## src/rtl/spi_mult_pkg.sv

```systemverilog
// Shared types and frame-length helpers for the SPI multiplier peripheral.
package spi_mult_pkg;

    typedef enum logic [2:0] {
        ST_IDLE,
        ST_RX,
        ST_CALC,
        ST_TX,
        ST_HOLD
    } state_t;

    function automatic int rx_bits(input int w);
        return 2 * w;
    endfunction

    function automatic int gap_bits(input int w);
        return w;
    endfunction

    function automatic int tx_bits(input int w);
        return 2 * w;
    endfunction

    function automatic int cnt_width(input int w);
        return $clog2(5 * w + 1);
    endfunction

endpackage

```

## src/rtl/seq_mult.sv

```systemverilog
// Shift-add multiplier: one load cycle plus WIDTH add/shift cycles.
// Signed operands are multiplied as magnitudes and the result negated at the end.
module seq_mult
    import spi_mult_pkg::*;
#(
    parameter int WIDTH  = 4,
    parameter int SIGNED = 0
) (
    input  logic                 i_clk,
    input  logic                 i_rst,
    input  logic                 i_start,
    input  logic [WIDTH-1:0]     i_a,
    input  logic [WIDTH-1:0]     i_b,
    output logic [2*WIDTH-1:0]   o_prod,
    output logic                 o_done
);
    localparam int PW   = 2 * WIDTH;
    localparam int CNTW = $clog2(WIDTH + 1);

    logic [PW-1:0]    r_mc;
    logic [PW-1:0]    r_acc;
    logic [WIDTH-1:0] r_mp;
    logic [CNTW-1:0]  r_cnt;
    logic             r_neg;
    logic             r_busy;

    logic             w_a_neg;
    logic             w_b_neg;
    logic [WIDTH-1:0] w_a_mag;
    logic [WIDTH-1:0] w_b_mag;
    logic [PW-1:0]    w_sum;

    always_comb begin
        w_a_neg = (SIGNED != 0) && i_a[WIDTH-1];
        w_b_neg = (SIGNED != 0) && i_b[WIDTH-1];
        // Magnitude of the most negative value still fits as an unsigned WIDTH-bit number
        w_a_mag = w_a_neg ? (~i_a + WIDTH'(1)) : i_a;
        w_b_mag = w_b_neg ? (~i_b + WIDTH'(1)) : i_b;
        w_sum   = r_acc + (r_mp[0] ? r_mc : '0);
        o_prod  = r_neg ? (~w_sum + PW'(1)) : w_sum;
        o_done  = r_busy && (r_cnt == CNTW'(1));
    end

    always_ff @(posedge i_clk) begin
        if (i_rst) begin
            r_mc   <= '0;
            r_acc  <= '0;
            r_mp   <= '0;
            r_cnt  <= '0;
            r_neg  <= 1'b0;
            r_busy <= 1'b0;
        end else if (i_start) begin
            r_mc   <= PW'(w_a_mag);
            r_mp   <= w_b_mag;
            r_acc  <= '0;
            r_neg  <= w_a_neg ^ w_b_neg;
            r_cnt  <= CNTW'(WIDTH);
            r_busy <= 1'b1;
        end else if (r_busy) begin
            r_acc <= w_sum;
            r_mc  <= {r_mc[PW-2:0], 1'b0};
            r_mp  <= r_mp >> 1;
            r_cnt <= r_cnt - CNTW'(1);
            if (r_cnt == CNTW'(1)) begin
                r_busy <= 1'b0;
            end
        end
    end

endmodule

```

## src/rtl/spi_mult_periph.sv

```systemverilog
// SPI-slave multiplier: receives A and B on MOSI, waits WIDTH SCLK periods,
// returns the 2*WIDTH-bit product on MISO. All SPI pins are oversampled in i_clk.
//
//   state   | meaning
//   --------+------------------------------------------------------
//   IDLE    | waiting for CS high (only after CS seen low since reset)
//   RX      | shifting 2*WIDTH operand bits in on rising SCLK
//   CALC    | multiplier running, counting WIDTH gap edges
//   TX      | product out on falling SCLK, 2*WIDTH rising edges
//   HOLD    | frame complete, ignore SCLK until CS low
module spi_mult_periph
    import spi_mult_pkg::*;
#(
    parameter int WIDTH       = 4,
    parameter int SIGNED      = 0,
    parameter int SYNC_STAGES = 2
) (
    input  logic i_clk,
    input  logic i_rst,
    input  logic i_sclk,
    input  logic i_cs,
    input  logic i_mosi,
    output logic o_miso,
    output logic o_busy,
    output logic o_done
);
    localparam int PW       = 2 * WIDTH;
    localparam int RX_BITS  = rx_bits(WIDTH);
    localparam int GAP_BITS = gap_bits(WIDTH);
    localparam int TX_BITS  = tx_bits(WIDTH);
    localparam int CW       = cnt_width(WIDTH);

    logic [SYNC_STAGES-1:0] r_sclk_sync;
    logic [SYNC_STAGES-1:0] r_cs_sync;
    logic [SYNC_STAGES-1:0] r_mosi_sync;
    logic [SYNC_STAGES-1:0] r_fill;
    logic                   r_sclk_d;
    logic                   r_armed;

    state_t         r_state;
    logic [CW-1:0]  r_cnt;
    logic [PW-1:0]  r_rx;
    logic [PW-1:0]  r_tx;
    logic [PW-1:0]  r_prod;
    logic           r_start;
    logic           r_miso;
    logic           r_busy;
    logic           r_done;

    logic           w_sclk_s;
    logic           w_cs_s;
    logic           w_mosi_s;
    logic           w_rise;
    logic           w_fall;
    logic [PW-1:0]  w_prod;
    logic           w_mult_done;

    assign w_sclk_s = r_sclk_sync[SYNC_STAGES-1];
    assign w_cs_s   = r_cs_sync[SYNC_STAGES-1];
    assign w_mosi_s = r_mosi_sync[SYNC_STAGES-1];
    assign w_rise   = w_sclk_s & ~r_sclk_d;
    assign w_fall   = ~w_sclk_s & r_sclk_d;

    assign o_miso = r_miso;
    assign o_busy = r_busy;
    assign o_done = r_done;

    // r_fill marks when the synchroniser holds real pin values again after reset
    always_ff @(posedge i_clk) begin
        if (i_rst) begin
            r_sclk_sync <= '0;
            r_cs_sync   <= '0;
            r_mosi_sync <= '0;
            r_fill      <= '0;
            r_sclk_d    <= 1'b0;
        end else begin
            r_sclk_sync <= {r_sclk_sync[SYNC_STAGES-2:0], i_sclk};
            r_cs_sync   <= {r_cs_sync[SYNC_STAGES-2:0], i_cs};
            r_mosi_sync <= {r_mosi_sync[SYNC_STAGES-2:0], i_mosi};
            r_fill      <= {r_fill[SYNC_STAGES-2:0], 1'b1};
            r_sclk_d    <= w_sclk_s;
        end
    end

    seq_mult #(
        .WIDTH  (WIDTH),
        .SIGNED (SIGNED)
    ) u_mult (
        .i_clk   (i_clk),
        .i_rst   (i_rst),
        .i_start (r_start),
        .i_a     (r_rx[PW-1 -: WIDTH]),
        .i_b     (r_rx[WIDTH-1:0]),
        .o_prod  (w_prod),
        .o_done  (w_mult_done)
    );

    always_ff @(posedge i_clk) begin
        if (i_rst) begin
            r_prod <= '0;
        end else if (w_mult_done) begin
            r_prod <= w_prod;
        end
    end

    always_ff @(posedge i_clk) begin
        if (i_rst) begin
            r_state <= ST_IDLE;
            r_cnt   <= '0;
            r_rx    <= '0;
            r_tx    <= '0;
            r_start <= 1'b0;
            r_miso  <= 1'b0;
            r_busy  <= 1'b0;
            r_done  <= 1'b0;
            r_armed <= 1'b0;
        end else begin
            r_start <= 1'b0;
            r_done  <= 1'b0;
            if (r_fill[SYNC_STAGES-1] && !w_cs_s) begin
                r_armed <= 1'b1;
            end

            if (r_state != ST_IDLE && !w_cs_s) begin
                r_state <= ST_IDLE;
                r_cnt   <= '0;
                r_rx    <= '0;
                r_tx    <= '0;
                r_miso  <= 1'b0;
                r_busy  <= 1'b0;
            end else begin
                case (r_state)
                    ST_IDLE: begin
                        if (w_cs_s && r_armed) begin
                            r_state <= ST_RX;
                            r_cnt   <= '0;
                            r_busy  <= 1'b1;
                        end
                    end
                    ST_RX: begin
                        if (w_rise) begin
                            r_rx <= {r_rx[PW-2:0], w_mosi_s};
                            if (r_cnt == CW'(RX_BITS - 1)) begin
                                r_state <= ST_CALC;
                                r_cnt   <= '0;
                                r_start <= 1'b1;
                            end else begin
                                r_cnt <= r_cnt + CW'(1);
                            end
                        end
                    end
                    ST_CALC: begin
                        if (w_rise) begin
                            if (r_cnt == CW'(GAP_BITS - 1)) begin
                                r_state <= ST_TX;
                                r_cnt   <= '0;
                                r_tx    <= r_prod;
                            end else begin
                                r_cnt <= r_cnt + CW'(1);
                            end
                        end
                    end
                    ST_TX: begin
                        if (w_fall) begin
                            r_miso <= r_tx[PW-1];
                            r_tx   <= {r_tx[PW-2:0], 1'b0};
                        end
                        if (w_rise) begin
                            if (r_cnt == CW'(TX_BITS - 1)) begin
                                r_state <= ST_HOLD;
                                r_cnt   <= '0;
                                r_miso  <= 1'b0;
                                r_busy  <= 1'b0;
                                r_done  <= 1'b1;
                            end else begin
                                r_cnt <= r_cnt + CW'(1);
                            end
                        end
                    end
                    ST_HOLD: begin
                        r_miso <= 1'b0;
                    end
                    default: begin
                        r_state <= ST_IDLE;
                    end
                endcase
            end
        end
    end

endmodule

```

## config.mk

```make
export PLATFORM = ihp-sg13g2
export DESIGN_NAME = spi_mult_periph
export DESIGN_NICKNAME = d
export VERILOG_FILES = /design/src/rtl/spi_mult_pkg.sv /design/src/rtl/seq_mult.sv /design/src/rtl/spi_mult_periph.sv
export SDC_FILE = /design/constraint.sdc
export NUM_CORES = 1
export LEC_CHECK = 0
export BUFFER_PORTS_ARGS = -buffer_cell sg13g2_buf_2
export CORE_AREA = 30 30 143 146
export CTS_BUF_LIST = sg13g2_buf_8
export CTS_CLUSTER_DIAMETER = 80
export DETAILED_ROUTE_END_ITERATION = 8
export DIE_AREA = 0 0 173 176
export PLACE_DENSITY_LB_ADDON = 0.1
export SLEW_MARGIN = 20
export SYNTH_ARGS = -nofsm -noshare
export SYNTH_HDL_FRONTEND = slang
export SYNTH_SLANG_ARGS = --single-unit
```

## constraint.sdc

```tcl
create_clock -name i_clk -period 1.8 [get_ports i_clk]
set_input_delay 0.27 -clock i_clk [delete_from_list [all_inputs] [get_ports i_clk]]
set_output_delay 0.27 -clock i_clk [all_outputs]
set_load 0.005 [all_outputs]
```

Yosys cells after proc, flatten, opt, wreduce, memory -nomap -nowiden
Index checks and enable logic that the tools add are counted.

storage, ports and cells
  register bits after elaboration = 70
  bits in latches = 0
  bits in writable memories = 0
  ROM bits = 0
  bits of input ports = 5
  word-level logic and storage cells = 110
  memories kept = 0

cells by class
  add/sub/neg operators = 3
  $mul = 0
  div/mod/pow operators = 0
  order comparisons = 0
  eq/ne operators = 16
  shift operators = 0
  muxes and demuxes = 39
  bitwise gates (word level) = 7
  reduce and logical (&&, ||, !) cells = 22

operators with widths
  cell                 count
  $mux 8               4
  $mux 3               9
  $mux 5               5
  $mux 4               4
  $ne 2x2->1 const B   8
  $pmux 8 s2           1
  $pmux 3 s5           1
  $pmux 5 s3           1
  $mux 1               12
  $reduce_and 4->1     3
  $add 8x8->8          1
  $reduce_and 8->1     1
  $reduce_bool 2->1    4
  $eq 3x1->1 const B   2
  $eq 3x2->1 const B   2
  $reduce_bool 3->1    2
  $reduce_or 2->1      3
  $reduce_or 3->1      2
  $add 5x1->5 const B  1
  $eq 5x2->1 const B   1
  $eq 5x3->1 const B   1
  $not 1->1            5
  $logic_and 1x1->1    4
  $pmux 1 s2           2
  other kinds (7)      8

Logic depth before layout (Yosys ltp)
Gate-level depths: netlist (run 1).

  depth after elaboration = 6
  depth in mapped cells = 8

Hierarchy
From an unflattened synthesis (run 1), not the netlist that was laid out.

second synthesis, totals
  cell total of the unflattened synthesis = 446
  area, all modules = 7103.1 µm²

modules (own cells, without submodules)
  module           instances  cells each  area an instance (µm²)
  spi_mult_periph  1          228         4066.0
  seq_mult         1          218         3037.1

Least setup slack after synthesis (run 1)
OpenSTA, ideal clock, no wires.

  kind = register to register
  start point = register u_mult.r_mc[5]
  end point = register r_prod[6]
  library setup time = 0.126 ns
  arrival = 0.943 ns
  data required time = 1.674 ns
  slack = 0.731 ns
  cell stages (with the launch flop) = 8
  buffers on the path = 0
  period minus slack after synthesis = 1.069 ns
  cells stage by stage = dfrbpq_1 nor2_1 o21ai_1 and3_1 a221oi_1 a21oi_1 nand3b_1 a21oi_1

on the way
  word-level cells in the longest chain between the ends = 2

ends and longest elaborated chain
  what                    line                    source
  from (decl)             seq_mult.sv:20          logic [PW-1:0] r_mc;
  from (signal assigned)  seq_mult.sv:53          r_mc <= PW'(w_a_mag);
  from (signal assigned)  seq_mult.sv:61          r_mc <= {r_mc[PW-2:0], 1'b0};
  $mux 8                  seq_mult.sv:39          w_sum = r_acc + (r_mp[0] ? r_mc : '0);
  $add 8x8->8             seq_mult.sv:39
  to (signal assigned)    spi_mult_periph.sv:102  r_prod <= w_prod;
  to (decl)               spi_mult_periph.sv:44   logic [PW-1:0] r_prod;

No other way between the ends.
A chain may end at the register's enable or synchronous reset.

Final worst setup path (run 1)
  start point = register r_state[1]
  end point = register r_rx[3]

on the way
  word-level cells in the longest chain between the ends = 3
  elaborated cells on any way between the ends = 5

ends and longest elaborated chain
  what                       line                    source
  from (decl)                spi_mult_periph.sv:40   state_t r_state;
  from (signal assigned)     spi_mult_periph.sv:108  r_state <= ST_IDLE;
  from (signal assigned)     spi_mult_periph.sv:125  r_state <= ST_IDLE;
  from (signal assigned)     spi_mult_periph.sv:135  r_state <= ST_RX;
  $reduce_bool 3->1          spi_mult_periph.sv:124  if (r_state != ST_IDLE && !w_cs_s) begin
  $logic_and 1x1->1          spi_mult_periph.sv:124
  $reduce_or 2->1 (no line)  --
  to (signal assigned)       spi_mult_periph.sv:142  r_rx <= {r_rx[PW-2:0], w_mosi_s};
  to (decl)                  spi_mult_periph.sv:42   logic [PW-1:0] r_rx;

Parallel ways exist; a longest one is shown, timed or not.

==> reports/results.ini, run 1 <==
[status]
status=complete, but fails checks
violations=max-fanout violations

[cells_and_area]
num_antenna_cells=0
final_cell_mix=dfrbpq_1, tiehi, nand2_1
layout-area-overhead-vs-synth_pct=14.0
post-route-util_pct=61.0
post_route_cells_drive_above_1_share_pct=6.53
fillers=696
finish.net_count=533

[clocking]
cts_root_buffer=buf_8
cts_made_buffers=17
clk_path_buf_depth=2
ctsResizeCount=0
postCtsHoldBufs=0
tritoncts_num_sinks=70
worst_skew_pair.late_latency_ns=0.23
htreeDepth=4
clk_transition_reported_paths_ns=0.03
tritoncts=done
postCtsSetupRepairBufs=0

[detailed_routing]
metal2_length_microns=5990
detail_route.vias_per_cell=5.64
detail_route.iter0.violations=165
postRouteWirelength_microns=10600
wl_per_cell_microns=19.7
wl_metal3_microns=4300
route.antenna.remaining_nets=0
detailroute.via_count=3023
drc_errors=0
dr_wl_metal4_microns=276
drtPass1Iterations=4

[job]
max-cap-violations=0

[critical_path]
timing.critical_path.required_ns=1.90
max_stage_delay_ns=0.27
timing.critical_path.from_type=flip-flop
slowest_stage_cell_on_the_critical_path=o21ai_1
critical_path.cell_chain=buf_1 > nor2_1 > o21ai_1 > buf_1 > buf_2 > a21oi_1
ff2ff_setup_slack_ns=0.48
path_max_fanout=8
timing.critical_path.mode_cell=buf_1
crit_path_end_kind=flip-flop
criticalPathCategory=flip-flop to flip-flop
cp_data_arrival_time_ns=1.42

[synthesis]
netlist_area_sq_um=6820
syn_inst=433
synth_seq_cells=70
ys_types=34
cell_taking_the_most_area_after_synthesis=dfrbpq_1
mean_instance_size_in_the_synthesized_netlist_sq_um=15.7
synthTopCellsByArea=dfrbpq_1, nand2_1, nor2_1, a21oi_1, o21ai_1
seq_area_frac_synth_pct=50.3
number_of_warnings_printed_during_yosys_synthesis=1
yosysTopAreaCellShare_pct=50.3

[global_route]
antenna_violations_before_repair=0
grt_remaining_overflow=0
grt_start_max_net_pins=17
vias_in_the_first_global_route=2965
grt_first_pass_wirelength_microns=17700
grt_use_total_pct=4.92

[floorplanning]
num_rows=30
start_util_pct=53.5
floorplan.core_area_sq_um=12700
chipWidth_microns=173
die_h_microns=176
tap_cells=0
num_io_pins=8
die_area_sq_um=30400

[timing]
final-hold-violation-count=0
min_period_ns=1.32
rsz0062_at_grt=false
final_max_slew_viol_count=0
drv_fanout=1
tns_ns=0
setup_viol=0
layout_worst_path_cycle_share_pct=73.3
relSlewSlack_pct=81.9
fin_skew_ns=0.00445
worst_slew_pin_slew_ns=0.454
timing.fmax_mhz=758

[power]
worst_ir_drop_vdd_uv=45200
static-leakage-power_nw=339
internal_power_w=0.00285
clkPwrFrac_pct=33.8
switching_share_pct=15.4
power_density_nw_per_um2=433
share_seq_of_total_power_pct=63.2
netSwitchingPower_w=0.000518
share_comb_of_total_power_pct=3.0

[placement]
globalplace.congestion=0.477
port_buffers=7
hpwl_microns=7780

[hold_path]
worstHoldPathType=input port to flip-flop

-- power groups by stage --
stage	clock network, W	registers [W]	logic, W
3_5_place_dp	0	0.00215	0.0000985
4_1_cts	0.00116	0.00213	0.0000990
5_1_grt	0.00121	0.00213	0.000117
3_3_place_gp	0	0.00215	0.0000969
2_1_floorplan	0	0.00215	0.0000839
6_report	0.00114	0.00213	0.000102
-- final cells by class --
class                           instances  area (sq um)  area share, %
Multi-Input combinational cell        323          3050           39.2
Clock inverter                         10          54.4          0.700
Inverter                               15          90.7           1.17
Timing Repair Buffer                   31           240           3.08
Tie cell                               70           508           6.54
Sequential cell                        70          3430           44.1
Clock buffer                           17           401           5.16
-- synthesized netlist by cell type --
| master | number |
|---|---|
| nand2_2 | 2 |
| dfrbpq_1 | 70 |
| and2_1 | 8 |
| nand3_1 | 19 |
| nand2b_1 | 3 |
| inv_1 | 12 |
| a21o_1 | 4 |
| nand4_1 | 2 |
| nand3b_1 | 3 |
| nor4_2 | 2 |
| mux2_1 | 12 |
| buf_2 | 5 |
| a221oi_1 | 4 |
| nor2b_1 | 12 |
| buf_4 | 1 |
| and3_1 | 1 |
| a22oi_1 | 6 |
| inv_4 | 1 |
| a21o_2 | 1 |
| xnor2_1 | 9 |
| nor3_1 | 23 |
| nor2_2 | 1 |
| or2_1 | 7 |
| or4_1 | 1 |
| tiehi | 1 |
| nand2_1 | 66 |
| a21oi_1 | 42 |
| buf_1 | 15 |
| nand2b_2 | 1 |
| xor2_1 | 13 |
| buf_8 | 3 |
| nor2_1 | 56 |
| o21ai_1 | 25 |
| inv_2 | 2 |
-- stage by stage --
step	hold slack (ns)	instance area, sq um	std cells	power [W]	worst slack (ns)
6_report	0.183	7770	536	0.00337	0.481
4_1_cts	0.177	7770	536	0.00339	0.494
3_3_place_gp	0.248	7320	509	0.00224	0.543
2_1_floorplan	0.246	7320	502	0.00223	0.731
3_5_place_dp	0.251	7320	509	0.00225	0.512
5_1_grt	0.164	7770	536	0.00346	0.318
-- layer usage --
metal / global-route usage, % / vias up / share of wire [%]
Metal1: - / 1636 / -
Metal2: 13.3 / 1313 / 57
Metal3: 7.04 / 72 / 41
Metal4: 0.0585 / 2 / 2.6
Metal5: 0 / - / 0.066
-- worst max-delay path, delay by kind of cell, from the launching register on --
kind	cells	cell delay, ns
buf+inv	3	0.56
flops	1	0.20
simple gates	1	0.10
compound gates	2	0.32
-- final timing paths --
| check | start | to | cells past startpoint |
|---|---|---|---|
| worst max-delay path | r_state[1] | r_rx[3] | 6 |
| worst min register to register | r_cs_sync[0] | r_cs_sync[1] | 1 |
| worst min-delay path | i_rst | r_cs_sync[1] | 2 |
| worst max register to register | r_state[1] | r_rx[3] | 6 |
-- kinds of logic after synthesis --
family,synth area share (%)
AOI/OAI and AO/OA,11.7
xor gates and xnor gates,4.68
buffers and inverters,4.84
DFF,50.3
muxes,3.19
other,0.106
and+or+nand+nor,25.2
-- state kept, by name, summed over array words and instances (netlist names), 2 cells and up --
name          flops
r_cnt             5
r_cs_sync         2
r_fill            2
r_mosi_sync       2
r_prod            8
r_rx              8
r_sclk_sync       2
r_state           3
r_tx              8
u_mult.r_acc      8
u_mult.r_cnt      3
u_mult.r_mc       8
u_mult.r_mp       4
Power figures use the tool's default switching activity.
==> inputs of run 2 (changes only) <==
==> constraint.sdc (replaced) <==
create_clock -name i_clk -period 1.1 [get_ports i_clk]
set_input_delay 0.165 -clock i_clk [delete_from_list [all_inputs] [get_ports i_clk]]
set_output_delay 0.165 -clock i_clk [all_outputs]
set_load 0.005 [all_outputs]
==> reports/results.ini, run 2 (synthesis results as in run 1) <==
[status]
status=complete, but fails checks  ; unchanged
violations=max-fanout violations, negative setup slack  ; was max-fanout violations

[detailed_routing]
detail_route.iter0.violations=133  ; was 165
wl_metal3_microns=4590  ; was 4300 microns
drtPass1Iterations=4  ; unchanged
detailroute.via_count=3247  ; was 3023
drc_errors=0  ; unchanged
wl_per_cell_microns=18.9  ; was 19.7 microns
postRouteWirelength_microns=11100  ; was 10600 microns
detail_route.vias_per_cell=5.51  ; was 5.64
top_layer_used=Metal5  ; unchanged
dr_wl_metal4_microns=400  ; was 276 microns
route.antenna.remaining_nets=0  ; unchanged
metal2_length_microns=6090  ; was 5990 microns

[clocking]
clk_transition_reported_paths_ns=0.03  ; about the same
tritoncts=done  ; unchanged
clk_path_buf_depth=2  ; unchanged
worst_skew_pair.late_latency_ns=0.23  ; about the same
cts_root_buffer=buf_8  ; unchanged
tritoncts_num_sinks=70  ; unchanged
cts_made_buffers=17  ; unchanged
htreeDepth=4  ; unchanged

[timing]
drv_fanout=1  ; unchanged
relSlewSlack_pct=88.7  ; was 81.9%
setup_viol=17  ; was 0
min_period_ns=1.15  ; was 1.32 ns
timing.fmax_mhz=866  ; was 758 MHz
tns_ns=-0.328  ; was 0 ns
fin_skew_ns=0.00603  ; was 0.00445 ns
worst_slew_pin_slew_ns=0.282  ; was 0.454 ns
layout_worst_path_cycle_share_pct=105  ; was 73.3%
final-hold-violation-count=0  ; unchanged
rsz0062_at_grt=true  ; was false
final_ws_setup_ns=-0.0550  ; was 0.481 ns
final_max_slew_viol_count=0  ; unchanged

[cells_and_area]
finish.net_count=586  ; was 533
post-route-cell-area_sq_um=8450  ; was 7770 sq um
mostFrequentLayoutCell=tiehi
layout-area-overhead-vs-synth_pct=23.9  ; was 14.0%
num_antenna_cells=0  ; unchanged
post_route_cells_drive_above_1_share_pct=16.6  ; was 6.53%
final_cell_mix=tiehi, nand2_1, dfrbpq_1  ; was dfrbpq_1, tiehi, nand2_1
final_cells=589  ; was 536

[placement]
hpwl_microns=7980  ; was 7780 microns
preCtsSetupSlack_ns=-0.0260  ; was 0.512 ns
placed_cell_area_sq_um=7710  ; was 7320 sq um
dpl.cell_count=552  ; was 509
port_buffers=7  ; unchanged
globalplace.congestion=0.478  ; was 0.477

[global_route]
antenna_violations_before_repair=0  ; unchanged
vias_in_the_first_global_route=3202  ; was 2965
grt_remaining_overflow=0  ; unchanged
grt_use_total_pct=5.06  ; was 4.92%
grt_start_max_net_pins=17  ; unchanged
grt_first_pass_wirelength_microns=18400  ; was 17700 microns

[floorplanning]
chipWidth_microns=173  ; unchanged
floorplan.core_area_sq_um=12700  ; unchanged
start_util_pct=53.5  ; unchanged
num_io_pins=8  ; unchanged
tap_cells=0  ; unchanged
num_rows=30  ; unchanged
die_area_sq_um=30400  ; unchanged
die_h_microns=176  ; unchanged

[hold_path]
worstHoldPathType=input port to flip-flop  ; unchanged
startpoint_of_the_most_critical_hold_path=i_cs  ; was i_rst

[critical_path]
cp_data_arrival_time_ns=1.26  ; was 1.42 ns
timing.critical_path.required_ns=1.20  ; was 1.90 ns
criticalPathCategory=flip-flop to flip-flop  ; unchanged
timing.critical_path.from=u_mult.r_mc[1]  ; was r_state[1]
timing.critical_path.from_type=flip-flop  ; unchanged
slowest_stage_cell_on_the_critical_path=a221oi_1  ; was o21ai_1
crit_path_end_kind=flip-flop  ; unchanged
cp_num_buf_inv=1  ; was 3
worstReg2RegStart=u_mult.r_mc[1]  ; was r_state[1]
max_stage_delay_ns=0.21  ; was 0.27 ns
critical_path.cell_chain=nor2_1 > or2_1 > a21oi_2 > a221oi_1 > buf_1 > nand3_1 > nand3b_1 > a21oi_1  ; was buf_1 > nor2_1 > o21ai_1 > buf_1 > buf_2 > a21oi_1
path_max_fanout=3  ; was 8
path_delay_family=simple AND/OR/NAND/NOR gates  ; was buffers and inverters

[power]
power_density_nw_per_um2=659  ; was 433 nW/um^2
worst_ir_drop_vdd_uv=7640  ; was 45200 uV
static-leakage-power_nw=307  ; was 339 nW

[job]
max-cap-violations=0  ; unchanged

==> run 2: cell types whose count changed in the layout (fill, tap and decap cells not counted), sizes merged <==
cell / change
buf: +53
==> run 2: area by class of cell <==
type / count / area (sq um)
timing repair buffer: 84 / 744
sequential: 70 / 3450
tie: 70 / 508
clock inverter: 10 / 54.4
fill: 661 / 4290
clock buffer: 17 / 401
inverter: 15 / 96.2
multi-input combinational: 323 / 3190
==> run 2: what timing repair did <==
item | 4_1_cts | 5_1_grt
hold buffers | 0 | 0
gates resized for setup | 7 | 43
pin swaps | 9 | 42
setup buffers | 5 | 5
endpoints found under the setup margin | 21 | 36
==> run 2: final timing paths <==
path                        to  slack [ns]  cells after the start
setup / recovery     r_prod[6]       -0.05                      8
hold / removal    r_cs_sync[0]        0.09                      2
setup reg to reg     r_prod[6]       -0.05                      8
hold reg to reg   r_cs_sync[1]        0.26                      1
==> run 2: per-stage QoR <==
stage               hold WS, ns  total power (W)  utilization [%]
finish                   0.0904          0.00556             66.3
global route             0.0685          0.00574             66.3
CTS                      0.0772          0.00559             64.6
detailed placement        0.252          0.00370             60.5
global placement          0.248          0.00369             60.5
floorplan                 0.246          0.00365                -
==> run 2: routing by layer <==
layer / GRT usage, % / vias to the layer above
Metal5: 0 / -
Metal4: 0 / 7
Metal3: 7.48 / 79
Metal2: 13.5 / 1425
Metal1: - / 1736
==> run 2: power by group <==
part           switching [W]  internal (W)
Clock               0.000719       0.00115
Combinational       0.000136     0.0000704
Sequential         0.0000110       0.00348
==> inputs of run 3 (changes only) <==
--- a/config.mk
+++ b/config.mk
@@ -6,13 +6,14 @@
 export NUM_CORES = 1
 export LEC_CHECK = 0
 export BUFFER_PORTS_ARGS = -buffer_cell sg13g2_buf_2
-export CORE_AREA = 30 30 143 146
+export CORE_AREA = 30 30 145 148
 export CTS_BUF_LIST = sg13g2_buf_8
 export CTS_CLUSTER_DIAMETER = 80
 export DETAILED_ROUTE_END_ITERATION = 8
-export DIE_AREA = 0 0 173 176
+export DIE_AREA = 0 0 175 178
 export PLACE_DENSITY_LB_ADDON = 0.1
 export SLEW_MARGIN = 20
 export SYNTH_ARGS = -nofsm -noshare
 export SYNTH_HDL_FRONTEND = slang
+export SYNTH_HIERARCHICAL = 1
 export SYNTH_SLANG_ARGS = --single-unit
==> reports/results.ini, run 3 <==
[status]
status=complete, but fails checks  ; unchanged
violations=max-fanout violations, negative setup slack  ; unchanged

[synthesis]
synth_flop_cell=dfrbpq_1  ; unchanged
cell_taking_the_most_area_after_synthesis=dfrbpq_1  ; unchanged
yosysTopAreaCellShare_pct=48.3  ; was 50.3%
ys_types=37  ; was 34
synth_commonest_cells=nand2_1, dfrbpq_1, a21oi_1  ; was dfrbpq_1, nand2_1, nor2_1
number_of_warnings_printed_during_yosys_synthesis=4  ; was 1
seq_area_frac_synth_pct=48.3  ; was 50.3%
synthTopCellsByArea=dfrbpq_1, nand2_1, a21oi_1, mux2_1, nor2_1  ; was dfrbpq_1, nand2_1, nor2_1, a21oi_1, o21ai_1
mean_instance_size_in_the_synthesized_netlist_sq_um=15.9  ; was 15.7 sq um
synth_seq_cells=70  ; unchanged
netlist_area_sq_um=7100  ; was 6820 sq um
most_common_cell_in_the_netlist=nand2_1  ; was dfrbpq_1
syn_inst=446  ; was 433

[clocking]
tritoncts=done  ; unchanged
cts_root_buffer=buf_8  ; unchanged
worst_skew_pair.late_latency_ns=0.23  ; about the same
tritoncts_num_sinks=70  ; unchanged
clk_transition_reported_paths_ns=0.03  ; about the same
htreeDepth=4  ; unchanged
clk_path_buf_depth=2  ; unchanged
cts_made_buffers=17  ; unchanged

[power]
static-leakage-power_nw=336  ; was 307 nW
worst_ir_drop_vdd_uv=17000  ; was 7640 uV
power_density_nw_per_um2=628  ; was 659 nW/um^2

[floorplanning]
chipWidth_microns=175  ; was 173 microns
start_util_pct=52.8  ; was 53.5%
die_h_microns=178  ; was 176 microns
num_io_pins=8  ; unchanged
num_rows=31  ; was 30
tap_cells=0  ; unchanged
die_area_sq_um=31200  ; was 30400 sq um
floorplan.core_area_sq_um=13400  ; was 12700 sq um

[cells_and_area]
finish.net_count=610  ; was 586
post_route_cells_drive_above_1_share_pct=14.7  ; was 16.6%
post-route-cell-area_sq_um=8720  ; was 8450 sq um
num_antenna_cells=0  ; unchanged
fillers=674  ; was 661
post-route-util_pct=64.9  ; was 66.3%
mostFrequentLayoutCell=nand2_1  ; was tiehi
final_cell_mix=nand2_1, tiehi, buf_1  ; was tiehi, nand2_1, dfrbpq_1
layout-area-overhead-vs-synth_pct=22.8  ; was 23.9%

[detailed_routing]
postRouteWirelength_microns=11400  ; was 11100 microns
wl_per_cell_microns=18.6  ; was 18.9 microns
drc_errors=0  ; unchanged
detail_route.vias_per_cell=5.41  ; was 5.51
detail_route.iter0.violations=127  ; was 133
drtPass1Iterations=4  ; unchanged
detailroute.via_count=3317  ; was 3247
route.antenna.remaining_nets=0  ; unchanged

[global_route]
grt_start_max_net_pins=17  ; unchanged
metal3_usage_pct=7.86  ; was 7.48%
grt_util_metal4_pct=0  ; unchanged
gr-max-usage-layer=Metal2  ; unchanged
vias_in_the_first_global_route=3383  ; was 3202
grt_first_pass_wirelength_microns=19000  ; was 18400 microns
grt_remaining_overflow=0  ; unchanged
grt_use_total_pct=5.16  ; was 5.06%
use_metal2_pct=13.5  ; about the same
antenna_violations_before_repair=0  ; unchanged

[critical_path]
timing.critical_path.required_ns=1.20  ; about the same
timing.critical_path.from=u_mult/r_acc[1]  ; was u_mult.r_mc[1]
timing.critical_path.from_type=flip-flop  ; unchanged
criticalPathCategory=flip-flop to flip-flop  ; unchanged
path_max_fanout=5  ; was 3
crit_path_end_kind=flip-flop  ; unchanged
cp_data_arrival_time_ns=1.33  ; was 1.26 ns
worstReg2RegStart=u_mult/r_acc[1]  ; was u_mult.r_mc[1]

[timing]
timing.fmax_mhz=817  ; was 866 MHz
relSlewSlack_pct=87.2  ; was 88.7%
final_max_slew_viol_count=0  ; unchanged
layout_worst_path_cycle_share_pct=111  ; was 105%
rsz0062_at_grt=true  ; unchanged
worst_slew_pin_slew_ns=0.321  ; was 0.282 ns
finalHoldWorstSlack_ns=0.0894  ; was 0.0904 ns
setup_viol=10  ; was 17
fin_skew_ns=0.00491  ; was 0.00603 ns
final-hold-violation-count=0  ; unchanged
min_period_ns=1.22  ; was 1.15 ns
drv_fanout=1  ; unchanged
final_ws_setup_ns=-0.123  ; was -0.0550 ns

[placement]
port_buffers=7  ; unchanged
globalplace.congestion=0.471  ; was 0.478
hpwl_microns=8510  ; was 7980 microns
placed_cell_area_sq_um=8070  ; was 7710 sq um

[hold_path]
startpoint_of_the_most_critical_hold_path=i_cs  ; unchanged
worstHoldPathType=input port to flip-flop  ; unchanged

[job]
max-cap-violations=0  ; unchanged

[run 3: worst max-delay path, cell delays in order, from the launching register on]
cell and delay [ns]:
dfrbpq_2 0.19, a22oi_1 0.07, o21ai_1 0.09, buf_2 0.12, a21oi_2 0.07, buf_1 0.07, o21ai_1 0.09, buf_2 0.11
a21o_1 0.08, nand4_1 0.09, nand2_1 0.06, a21oi_1 0.05
[run 3: worst paths after layout]
path	end	depth (start not counted)	slack [ns]
setup / recovery	r_prod[5]	11	-0.12
hold / removal	r_cs_sync[0]	2	0.09
setup reg to reg	r_prod[5]	11	-0.12
hold reg to reg	r_fill[1]	1	0.26
[run 3: repair_timing]
item / 4_1_cts / 5_1_grt
hold buffers: 0 / 0
setup buffers: 3 / 8
pin swaps: 10 / 11
setup endpoints to repair: 12 / 35
resized for setup: 4 / 23
[run 3: stage by stage]
| step | instances | TNS [ns] | total power, W | worst slack [ns] |
|---|---|---|---|---|
| floorplan | 514 | -0.948 | 0.00359 | -0.175 |
| global placement | 576 | -0.427 | 0.00363 | -0.0824 |
| detailed placement | 576 | -0.723 | 0.00363 | -0.132 |
| CTS | 605 | -0.739 | 0.00551 | -0.129 |
| global route | 613 | -1.63 | 0.00564 | -0.201 |
| finish | 613 | -0.809 | 0.00548 | -0.123 |
[run 3: metal layers]
layer   share of wire, %  routed length [microns]
Metal2                57                     6440
Metal3                41                     4710
Metal4               2.0                      224
Metal5                 0                        0
[run 3: cell type report]
type                    count  area [sq um]  area share, %
inverters                   9          49.0          0.562
clock buffers              17           401           4.60
clock inverters            10          54.4          0.624
multi-input cells         343          3480           39.9
flip-flops and latches     70          3450           39.6
repair buffers             94           778           8.92
tie cells                  70           508           5.82
[run 3: cells by family (layout without fill, tap and decap cells)]
group / after synthesis / after routing / share of synthesized area [%]
other cells: 2 / 70 / 0.204
mux: 16 / 16 / 4.11
xor+xnor: 22 / 22 / 4.50
buf+inv: 31 / 130 / 3.73
flops: 70 / 70 / 48.3
compound gates: 89 / 89 / 12.3
simple gates: 216 / 216 / 26.8
[run 3: power breakdown]
| part | total [W] | switching [W] | internal, W |
|---|---|---|---|
| sequential | 0.00348 | 0.00000913 | 0.00347 |
| clock | 0.00187 | 0.000721 | 0.00115 |
| combinational | 0.000131 | 0.0000830 | 0.0000475 |
| total | 0.00548 | 0.000813 | 0.00467 |
